`config.mk`:
```
export PLATFORM = asap7
export DESIGN_NAME = instr_fetch
export DESIGN_NICKNAME = d
export VERILOG_FILES = /design/src/rtl/instr_fetch.sv
export SDC_FILE = /design/constraint.sdc
export NUM_CORES = 1
export LEC_CHECK = 0
export BUFFER_PORTS_ARGS = -buffer_cell BUFx2_ASAP7_75t_R
export CORE_MARGIN = 1.2
export CORE_UTILIZATION = 59
export CORNER = TC
export CTS_CLUSTER_SIZE = 24
export DETAILED_ROUTE_END_ITERATION = 6
export HOLD_SLACK_MARGIN = 8.0
export MAX_ROUTING_LAYER = M5
export PLACE_DENSITY = 0.84
export SLEW_MARGIN = 15
export SYNTH_ARGS = -nofsm -noshare
export SYNTH_HDL_FRONTEND = slang
export SYNTH_SLANG_ARGS = --single-unit
```
`constraint.sdc`:
```
# times in ps, capacitances in fF
create_clock -name clk -period 690 [get_ports clk]
set_clock_uncertainty 5 [all_clocks]
set_input_delay 103.5 -clock clk [delete_from_list [all_inputs] [get_ports clk]]
set_output_delay 103.5 -clock clk [all_outputs]
set_load 2 [all_outputs]
```
`src/rtl/instr_fetch.sv`:
```
// MCU51 instruction fetch: walks the byte-wide program ROM and
// assembles opcode plus operands for the decoder.
module instr_fetch #(
  parameter int ADDRWIDTH = 8
) (
  input  logic                 clk,
  input  logic                 rst_n,
  output logic                 rom_cs,
  output logic [ADDRWIDTH-1:0] rom_addr,
  input  logic [7:0]           rom_data,
  output logic                 instr_valid,
  input  logic                 instr_ready,
  output logic [7:0]           opcode,
  output logic [7:0]           operand1,
  output logic [7:0]           operand2,
  output logic [1:0]           instr_len,
  output logic [ADDRWIDTH-1:0] instr_pc,
  input  logic                 jump,
  input  logic [ADDRWIDTH-1:0] jump_addr
);

  typedef enum logic [2:0] {
    IDLE,
    F_OP,
    F_B1,
    F_B2,
    HOLD
  } state_t;

  state_t               state;
  state_t               nxt;
  logic [ADDRWIDTH-1:0] pc;
  logic [1:0]           dec_len;
  logic                 redirect;

  function automatic logic [1:0] len_of(input logic [7:0] op);
    logic [1:0] l;
    l = 2'd1;
    unique case (1'b1)
      (op == 8'h02) || (op == 8'h12) ||
      (op == 8'h75) || (op == 8'h90):
        l = 2'd3;
      (op[7:3] == 5'b01111) ||
      (op == 8'h24) || (op == 8'h60) ||
      (op == 8'h70) || (op == 8'h74) ||
      (op == 8'h80) || (op == 8'hE5) ||
      (op == 8'hF5):
        l = 2'd2;
      default:
        l = 2'd1;
    endcase
    return l;
  endfunction

  assign dec_len  = len_of(rom_data);
  assign redirect = jump && (state != IDLE);

  assign rom_addr    = pc;
  assign rom_cs      = !((state == F_OP) ||
                         (state == F_B1) ||
                         (state == F_B2));
  assign instr_valid = (state == HOLD);

  // State register
  always_ff @(posedge clk or negedge rst_n) begin
    if (!rst_n) state <= IDLE;
    else        state <= nxt;
  end

  // Next-state: fetch sequence sized by decoded length, jump overrides
  always_comb begin
    nxt = state;
    unique case (state)
      IDLE: nxt = F_OP;
      F_OP: nxt = (dec_len == 2'd1) ? HOLD : F_B1;
      F_B1: nxt = (instr_len == 2'd2) ? HOLD : F_B2;
      F_B2: nxt = HOLD;
      HOLD: if (instr_ready) nxt = F_OP;
      default: nxt = IDLE;
    endcase
    if (redirect) nxt = F_OP;
  end

  // PC and instruction fields: capture one ROM byte per fetch cycle
  always_ff @(posedge clk or negedge rst_n) begin
    if (!rst_n) begin
      pc        <= '0;
      opcode    <= 8'h00;
      operand1  <= 8'h00;
      operand2  <= 8'h00;
      instr_len <= 2'd0;
      instr_pc  <= '0;
    end else if (redirect) begin
      pc <= jump_addr;
    end else begin
      unique case (state)
        F_OP: begin
          opcode    <= rom_data;
          operand1  <= 8'h00;
          operand2  <= 8'h00;
          instr_len <= dec_len;
          instr_pc  <= pc;
          pc        <= pc + ADDRWIDTH'(1);
        end
        F_B1: begin
          operand1 <= rom_data;
          pc       <= pc + ADDRWIDTH'(1);
        end
        F_B2: begin
          operand2 <= rom_data;
          pc       <= pc + ADDRWIDTH'(1);
        end
        default: ;
      endcase
    end
  end

endmodule

```
==> impl_metrics.ini, run 1 <==
[critical_path]
timing.rr.start = state[2]
critPathLaunchType = register
criticalPathCategory = reg -> out
regToRegSetupSlack_ps = 341
cp_max_fo = 24
crit_required_ps = 582
end_kind = primary output
r2r-end = instr_len[1]
r2r_cells = 4
crit_arrival_ps = 289

[logic_synthesis]
syn_inst = 261
synth_cell_types = 28
synth.avg_cell_area_um2 = 0.133
netlist_area_um2 = 34.8
async_flop_share_pct = 100
ys.flop_type = DFFASRHQNx1
ys_seq_area_share_pct = 49.0
synth_top_area_share_pct = 49.0
synth.most_common_cell = INVx1
yosys-top-cells-count = INVx1, DFFASRHQNx1, AO21x1
ys_seq_elements = 45
synth_top_area_cell = DFFASRHQNx1
synth_warnings = 1
synth_area_leaders = DFFASRHQNx1, AO21x1, AND3x1

[sta]
worst_slew_pin_slew_ps = 191
finalSetupViolCount = 0
relSlewSlack_pct = 40.2
fmax_ghz = 2.52
fin_setup_tns_ps = 0
final-max-slew-violation-count = 0
hold_violations = 0
whs_ps = 58.2
rsz0062_at_grt = no
fin_crit_sh_pct = 57.6
min_period_ps = 397

[final_layout]
multi_input_area_um2 = 14.2
final_util_pct = 76.6
fill_cells = 315
area_delta_synth_final_pct = 22.2
n_antenna_cell = 0
fin_cells = 416
fin_nets = 381
regArea_um2 = 17.1
final_layout_size_suffix_gt1_share_pct = 29.3

[global_route]
grt_pass1_vias = 2484
grt.total_usage_pct = 11.5
use_m2_pct = 20.2
m3_usage_pct = 17.4
top_usage_layer = M2
grt_max_degree = 46
grtUsagem4_pct = 2.46
grt_overflow = 0
grt_pass1_wl_um = 1170

[clocking]
cts_setup_buffers = 0
path_clk_slew_ps = 37
htree_levels = 2
cts_tree = built
cts_sinks = 45
hold_buffers = 0
cts_max_path_buffers = 2
cts_root_buffer = BUFx2
cts_buffers = 5
insertion_delay_ps = 55
cts_resized = 0

[hold_path]
hold_class = reg -> reg
hold_start = rom_addr[6]
worstHoldPathCells = 1
hold-path-endpoint = rom_addr[6]

[placement]
dp_hpwl_um = 563
io_buffers = 63
gp_congestion = 0.612
post-place-cells = 408

[route]
wl_m4_um = 89
wire_per_inst_um = 1.74
num_vias = 2735
drt-total-wl_um = 725
ant_nets = 0
drtPass1Iterations = 4
wl_m2_um = 258
m3_length_um = 341
drtIter0Drc = 89
viasPerCell = 6.57
drc_errors = 0

[power_and_ir_drop]
ir_drop_mv = 1.32
p_leak_nw = 28.9
total_power_w = 0.000228
p_per_area_nw_per_um2 = 5370

[floorplan]
io_pins = 64
die-area_um2 = 102
die_h_um = 10.1
rows = 27
core_um2 = 55.5
start_util_pct = 62.7
die_w_um = 10.1

[status]
outcome = completed

[run]
cap_violations = 0
-- metrics by stage --
step / setup slack, ps / cell area (µm²)
floorplan: 375 / 36.7
global placement: 307 / 41.8
detailed placement: 302 / 41.8
CTS: 292 / 42.5
global route: 279 / 42.5
finish: 293 / 42.5
-- sequential cells by signal, indices dropped and copies added, names as in the netlist --
signal / cells
rom_addr: 8
instr_len: 2
state: 3
instr_pc: 8
operand2: 8
opcode: 8
operand1: 8
-- layout make-up --
| class | count | area share, % |
|---|---|---|
| repair buffers | 63 | 10.8 |
| inverters | 55 | 5.69 |
| well taps | 54 | 3.70 |
| clock inverters | 1 | 0.171 |
| flip-flops and latches | 45 | 40.1 |
| tie cells | 45 | 4.63 |
| multi-input cells | 146 | 33.4 |
| clock buffers | 7 | 1.44 |
-- per-layer routing --
| metal | vias up | share of wire (%) |
|---|---|---|
| M1 | 1024 | - |
| M2 | 1444 | 36 |
| M3 | 221 | 47 |
| M4 | 46 | 12 |
| M5 | 0 | 5.0 |
| M6 | 0 | 0 |
| M7 | - | 0 |
-- report_power, final --
part	switching [W]	internal (W)
Sequential	0.0000107	0.0000839
Combinational	0.0000515	0.0000443
Clock	0.0000238	0.0000143
-- logic make-up (layout without fill, tap and decap cells) --
logic type	Yosys count	after routing	synth area share, %
xor+xnor	1	1	0.461
compound gates	77	77	22.3
flops	45	45	49.0
simple gates	68	68	18.1
other cells	1	45	0.126
buf+inv	69	126	9.97
-- layout by cell type, fill, tap and decap left out, drive strengths merged, types with 4 or more instances in the layout --
master,instances
TIEHI,45
OR4,6
AND2,8
NAND2,4
DFFASRHQN,45
BUF,70
OR3,10
OR2,4
INV,56
AO21,44
AND3,30
AOI22,4
OA21,15
-- worst max-delay path by stage --
stage | end | depth (start not counted) | from | slack, ps
2_1_floorplan | state[1] | 6 | rom_data[3] | 375
3_3_place_gp | instr_len[1] | 6 | jump | 307
3_5_place_dp | instr_len[0] | 6 | jump | 302
4_1_cts | instr_valid | 3 | state[1] | 292
5_1_grt | instr_valid | 3 | state[1] | 279
6_report | instr_valid | 3 | state[1] | 293
-- worst max-delay path: stages (launching register included) --
cell and delay (ps):
DFFASRHQNx1 139, AND2x2 51, AND2x2 23, BUFx2 20
Note: power is estimated with default switching activity, not from simulation.
==> inputs of run 2 (changes only) <==
--- a/config.mk
+++ b/config.mk
@@ -5,15 +5,16 @@
 export SDC_FILE = /design/constraint.sdc
 export NUM_CORES = 1
 export LEC_CHECK = 0
+export ABC_AREA = 1
 export BUFFER_PORTS_ARGS = -buffer_cell BUFx2_ASAP7_75t_R
 export CORE_MARGIN = 1.2
-export CORE_UTILIZATION = 59
+export CORE_UTILIZATION = 55
 export CORNER = TC
 export CTS_CLUSTER_SIZE = 24
 export DETAILED_ROUTE_END_ITERATION = 6
 export HOLD_SLACK_MARGIN = 8.0
 export MAX_ROUTING_LAYER = M5
-export PLACE_DENSITY = 0.84
+export PLACE_DENSITY = 0.79
 export SLEW_MARGIN = 15
 export SYNTH_ARGS = -nofsm -noshare
 export SYNTH_HDL_FRONTEND = slang
==> constraint.sdc (replaced) <==
# times in ps, capacitances in fF
create_clock -name clk -period 380 [get_ports clk]
set_clock_uncertainty 5 [all_clocks]
set_input_delay 57 -clock clk [delete_from_list [all_inputs] [get_ports clk]]
set_output_delay 57 -clock clk [all_outputs]
set_load 2 [all_outputs]
==> run 2 against run 1 <==
Die area up 8.1%. Area after synthesis up 3.1%. Total power up 110%. Non-clock buffer count up 2. Sequential share of layout area down 1.2 points. Combinational power up 130%. Largest cell class unchanged. Highest routed layer unchanged.
==> impl_metrics.ini, run 2 <==
[global_route]
grt_pass1_vias = 2417
use_m2_pct = 18.7
grt_pass1_wl_um = 1120
grt.total_usage_pct = 10.1
grt_overflow = 0
top_usage_layer = M2
grt_max_degree = 46
grtUsagem4_pct = 2.05
m3_usage_pct = 14.3

[final_layout]
n_antenna_cell = 0
area_delta_synth_final_pct = 22.1
final_layout_size_suffix_gt1_share_pct = 27.5
regArea_um2 = 17.1
final_common_cell = BUFx2
multi_input_area_um2 = 14.9
layout_common_cells = BUFx2, INVx1, DFFASRHQNx1, TIEHIx1, AND3x1
final_util_pct = 70.0
fill_cells = 376
fin_nets = 397

[critical_path]
crit_arrival_ps = 342
cp_slowest_cell = DFFASRHQNx1
cp_max_fo = 10
cpPeakStageDelay_ps = 102
criticalPathCategory = reg -> reg
crit_family = simple AND/OR/NAND/NOR gates
path_common_cell = AO21x2
end_kind = register
crit_buf_inv = 1
cp_cell_sequence = INVx2 -> OR3x1 -> NOR2x2 -> AO21x2 -> AND3x1 -> AO21x2
critPathLaunchType = register
crit_required_ps = 415

[run]
cap_violations = 0

[power_and_ir_drop]
p_leak_nw = 29.2
p_per_area_nw_per_um2 = 10900
ir_drop_mv = 2.51

[route]
wire_per_inst_um = 1.58
ant_nets = 0
drtPass1Iterations = 4
drc_errors = 0
drtIter0Drc = 62
drt-total-wl_um = 687
num_vias = 2662
viasPerCell = 6.11

[clocking]
htree_levels = 2
cts_resized = 0
cts_tree = built
cts_max_path_buffers = 2
cts_buffers = 5
cts_setup_buffers = 0
path_clk_slew_ps = 39
cts_sinks = 45
insertion_delay_ps = 54
hold_buffers = 0
cts_root_buffer = BUFx2

[hold_path]
hold_class = in -> reg

[sta]
relSlewSlack_pct = 40.2
setup_slack_ps = 73.1
min_period_ps = 307
worst_slew_pin_slew_ps = 191
hold_violations = 0
fmax_ghz = 3.26
whs_ps = 11.6
rsz0062_at_grt = no
fin_setup_tns_ps = 0
finalSetupViolCount = 0
fin_crit_sh_pct = 80.8
final-max-slew-violation-count = 0

[floorplan]
die_h_um = 10.5
start_util_pct = 57.3
io_pins = 64
rows = 29
die-area_um2 = 110
core_um2 = 62.6
die_w_um = 10.5

[logic_synthesis]
synth_top_area_share_pct = 47.5
ys_seq_area_share_pct = 47.5
ys.flop_type = DFFASRHQNx1
ys_seq_elements = 45
yosys-top-cells-count = INVx1, DFFASRHQNx1, AND3x1
synth_warnings = 1
netlist_area_um2 = 35.9
synth_area_leaders = DFFASRHQNx1, AND3x1, AO21x1
async_flop_share_pct = 100
synth.avg_cell_area_um2 = 0.131
syn_inst = 273
synth_top_area_cell = DFFASRHQNx1
synth_cell_types = 29
synth.most_common_cell = INVx1

[status]
outcome = completed

[placement]
io_buffers = 63
gp_congestion = 0.570
dp_hpwl_um = 527
place_ws_ps = 83.8
==> run 2: cell types whose count changed in the layout (fill, tap and decap cells not counted), moves of 5 or more <==
cell / change
OR3x1: -8
NAND2x1: +7
OA21x2: -11
AND3x1: +9
NOR2x1: +22
AO21x1: -13
OR4x1: -5
OAI21x1: +8
AO21x2: +10
==> run 2: area by class of cell <==
type	count	area share (%)
timing repair buffer	65	10.9
sequential	45	38.9
clock inverter	1	0.166
inverter	61	6.29
clock buffer	7	1.40
multi-input combinational	154	34.0
tap	58	3.86
tie	45	4.49
==> run 2: through the flow <==
step                total power, W  instance area (µm²)  instances
floorplan                 0.000354                 37.8        317
global placement          0.000414                 43.1        428
detailed placement        0.000416                 43.1        428
CTS                       0.000482                 43.8        436
global route              0.000500                 43.8        436
finish                    0.000479                 43.8        436
==> run 2: path summary, 6_finish.rpt <==
| check | startpoint | end | slack (ps) | cells past startpoint |
|---|---|---|---|---|
| worst max-delay path | state[2] | operand1[7] | 73 | 6 |
| worst max register to register | state[2] | operand1[7] | 73 | 6 |
| max in group asynchronous | rst_n | instr_len[0] | 301 | 1 |
| worst min-delay path | jump_addr[6] | rom_addr[6] | 12 | 3 |
| worst min register to register | instr_len[1] | instr_len[1] | 51 | 1 |
| min in group asynchronous | rst_n | operand1[0] | 28 | 1 |
==> run 2: kinds of logic after synthesis <==
logic type      Yosys count  share of synthesized area, %
compound gates           67                          19.3
xor+xnor                  1                         0.447
buf+inv                  73                          10.8
flops                    45                          47.5
other cells               1                         0.122
simple gates             86                          21.7
==> run 2: per-layer routing <==
layer  part of all wire (%)  routed length (µm)
M2                       39                 265
M3                       46                 314
M4                      9.3                  64
M5                      6.1                  42
M6                        0                   0
M7                        0                   0
==> run 2: tightest hold or removal path, delay by kind of cell <==
family,cells,cell delay [ps]
compound gates,2,20
buf+inv,1,16
==> run 2: report_power, final <==
part	total (W)	internal, W	switching (W)
registers	0.000189	0.000168	0.0000215
logic	0.000221	0.0000932	0.000128
clock network	0.0000693	0.0000259	0.0000434
total	0.000479	0.000287	0.000193
==> inputs of run 3 (changes only) <==
==> constraint.sdc (replaced) <==
# times in ps, capacitances in fF
create_clock -name clk -period 298 [get_ports clk]
set_clock_uncertainty 5 [all_clocks]
set_input_delay 44.7 -clock clk [delete_from_list [all_inputs] [get_ports clk]]
set_output_delay 44.7 -clock clk [all_outputs]
set_load 2 [all_outputs]
==> run 3 against run 2 <==
Clock power grew 20%. First-iteration DRC count shrank 19%. Combinational power grew 31%. Global-route usage grew 0.46 points. Utilization grew 1.2 points. Register-to-register slack lost 55 ps. Fmax grew 9.5%. Sequential share of layout area shrank 0.66 points. Critical endpoint is now rom_addr[3].
==> impl_metrics.ini, run 3 (same netlist as run 2, synthesis figures left out) <==
[sta]
finalSetupViolCount = 0
hold_violations = 0
fin_setup_tns_ps = 0
final-max-slew-violation-count = 0
min_period_ps = 280
rsz0062_at_grt = no
fin_crit_sh_pct = 94.1
relSlewSlack_pct = 38.8
worst_slew_pin_slew_ps = 196
fmax_ghz = 3.57

[global_route]
grt_max_degree = 46
grt.total_usage_pct = 10.6
grt_pass1_vias = 2498
grt_pass1_wl_um = 1150
grt_overflow = 0

[hold_path]
hold_start = jump_addr[1]
hold-path-endpoint = rom_addr[1]
worstHoldPathCells = 3
hold_class = in -> reg

[power_and_ir_drop]
total_power_w = 0.000613
p_leak_nw = 30.2
ir_drop_mv = 3.30
p_per_area_nw_per_um2 = 13800

[floorplan]
die_w_um = 10.5
start_util_pct = 57.3
rows = 29
core_um2 = 62.6
die-area_um2 = 110
io_pins = 64
die_h_um = 10.5

[route]
drc_errors = 0
wire_per_inst_um = 1.60
drt-total-wl_um = 713
drtIter0Drc = 50
drtPass1Iterations = 4
ant_nets = 0
viasPerCell = 6.19
num_vias = 2754

[critical_path]
cpPeakStageDelay_ps = 93
critPathLaunchType = register
r2r_cells = 6
timing.rr.start = state[2]
cp_max_fo = 10
path_common_cell = AND2x2
r2r-end = rom_addr[3]
end_kind = register
crit_path_start = state[2]
crit_arrival_ps = 313
regToRegSetupSlack_ps = 18
cp_cell_sequence = AND2x2 -> AO21x2 -> INVx2 -> AO21x1 -> AND2x2 -> OA22x2
criticalPathCategory = reg -> reg
crit_required_ps = 331
cp_slowest_cell = DFFASRHQNx1

[clocking]
cts_max_path_buffers = 2
cts_tree = built
cts_resized = 0
insertion_delay_ps = 53
hold_buffers = 6
cts_root_buffer = BUFx2
cts_buffers = 5
htree_levels = 2
cts_sinks = 45
cts_setup_buffers = 0
path_clk_slew_ps = 35

[final_layout]
fill_cells = 365
final_common_cell = BUFx2
final_layout_size_suffix_gt1_share_pct = 29.2
layout_common_cells = BUFx2, INVx1, DFFASRHQNx1, TIEHIx1, AND3x1
final_area_um2 = 44.6
n_antenna_cell = 0
fin_cells = 445
area_delta_synth_final_pct = 24.2
fin_nets = 408
final_util_pct = 71.2

[placement]
place_area_um2 = 43.6
post-place-cells = 433
io_buffers = 63
gp_congestion = 0.578
dp_hpwl_um = 556

[run]
cap_violations = 0

[status]
outcome = completed
[run 3: changes by cell type in the layout (fill, tap and decap cells not counted), sizes merged]
cell / delta
BUF: +10
INV: -1
[run 3: metal layers]
metal	GRT usage (%)	wire, µm	up-vias
M7	-	0	-
M6	-	0	0
M5	3.11	42	0
M4	2.08	64	47
M3	16.0	341	180
M2	18.6	265	1479
M1	-	-	1048
[run 3: area by class of cell]
cell class,instances,area (µm²),share of cell area [%]
multi-input cells,154,14.9,33.4
well taps,58,1.69,3.79
repair buffers,76,5.64,12.7
clock buffers,6,0.569,1.28
tie cells,45,1.97,4.42
inverters,61,2.76,6.18
flip-flops and latches,45,17.1,38.3
[run 3: worst max path at each step]
| stage | slack, ps | to |
|---|---|---|
| 6_report | 18 | rom_addr[3] |
| 2_1_floorplan | 44 | operand1[0] |
| 4_1_cts | 18 | rom_addr[3] |
| 3_3_place_gp | 30 | rom_addr[3] |
| 5_1_grt | 9 | rom_addr[3] |
| 3_5_place_dp | 26 | rom_addr[3] |
[run 3: worst max-delay path: cells and delay by family, from the launching register on]
family / cells / cell delay (ps)
buffers and inverters: 1 / 30
and+or+nand+nor: 2 / 56
AOI/OAI and AO/OA: 3 / 80
DFF: 1 / 93
[run 3: per-stage QoR]
stage          setup WS (ps)  hold slack [ps]
4_1_cts                 18.0             14.2
2_1_floorplan           43.6             18.5
5_1_grt                 8.91             12.1
3_5_place_dp            25.6             52.9
3_3_place_gp            29.7             53.3
6_report                17.7             15.8
[run 3: report_power, final]
part | internal [W] | switching (W) | total, W
logic | 0.000124 | 0.000166 | 0.000290
registers | 0.000214 | 0.0000265 | 0.000240
clock network | 0.0000313 | 0.0000518 | 0.0000831
total | 0.000369 | 0.000244 | 0.000613
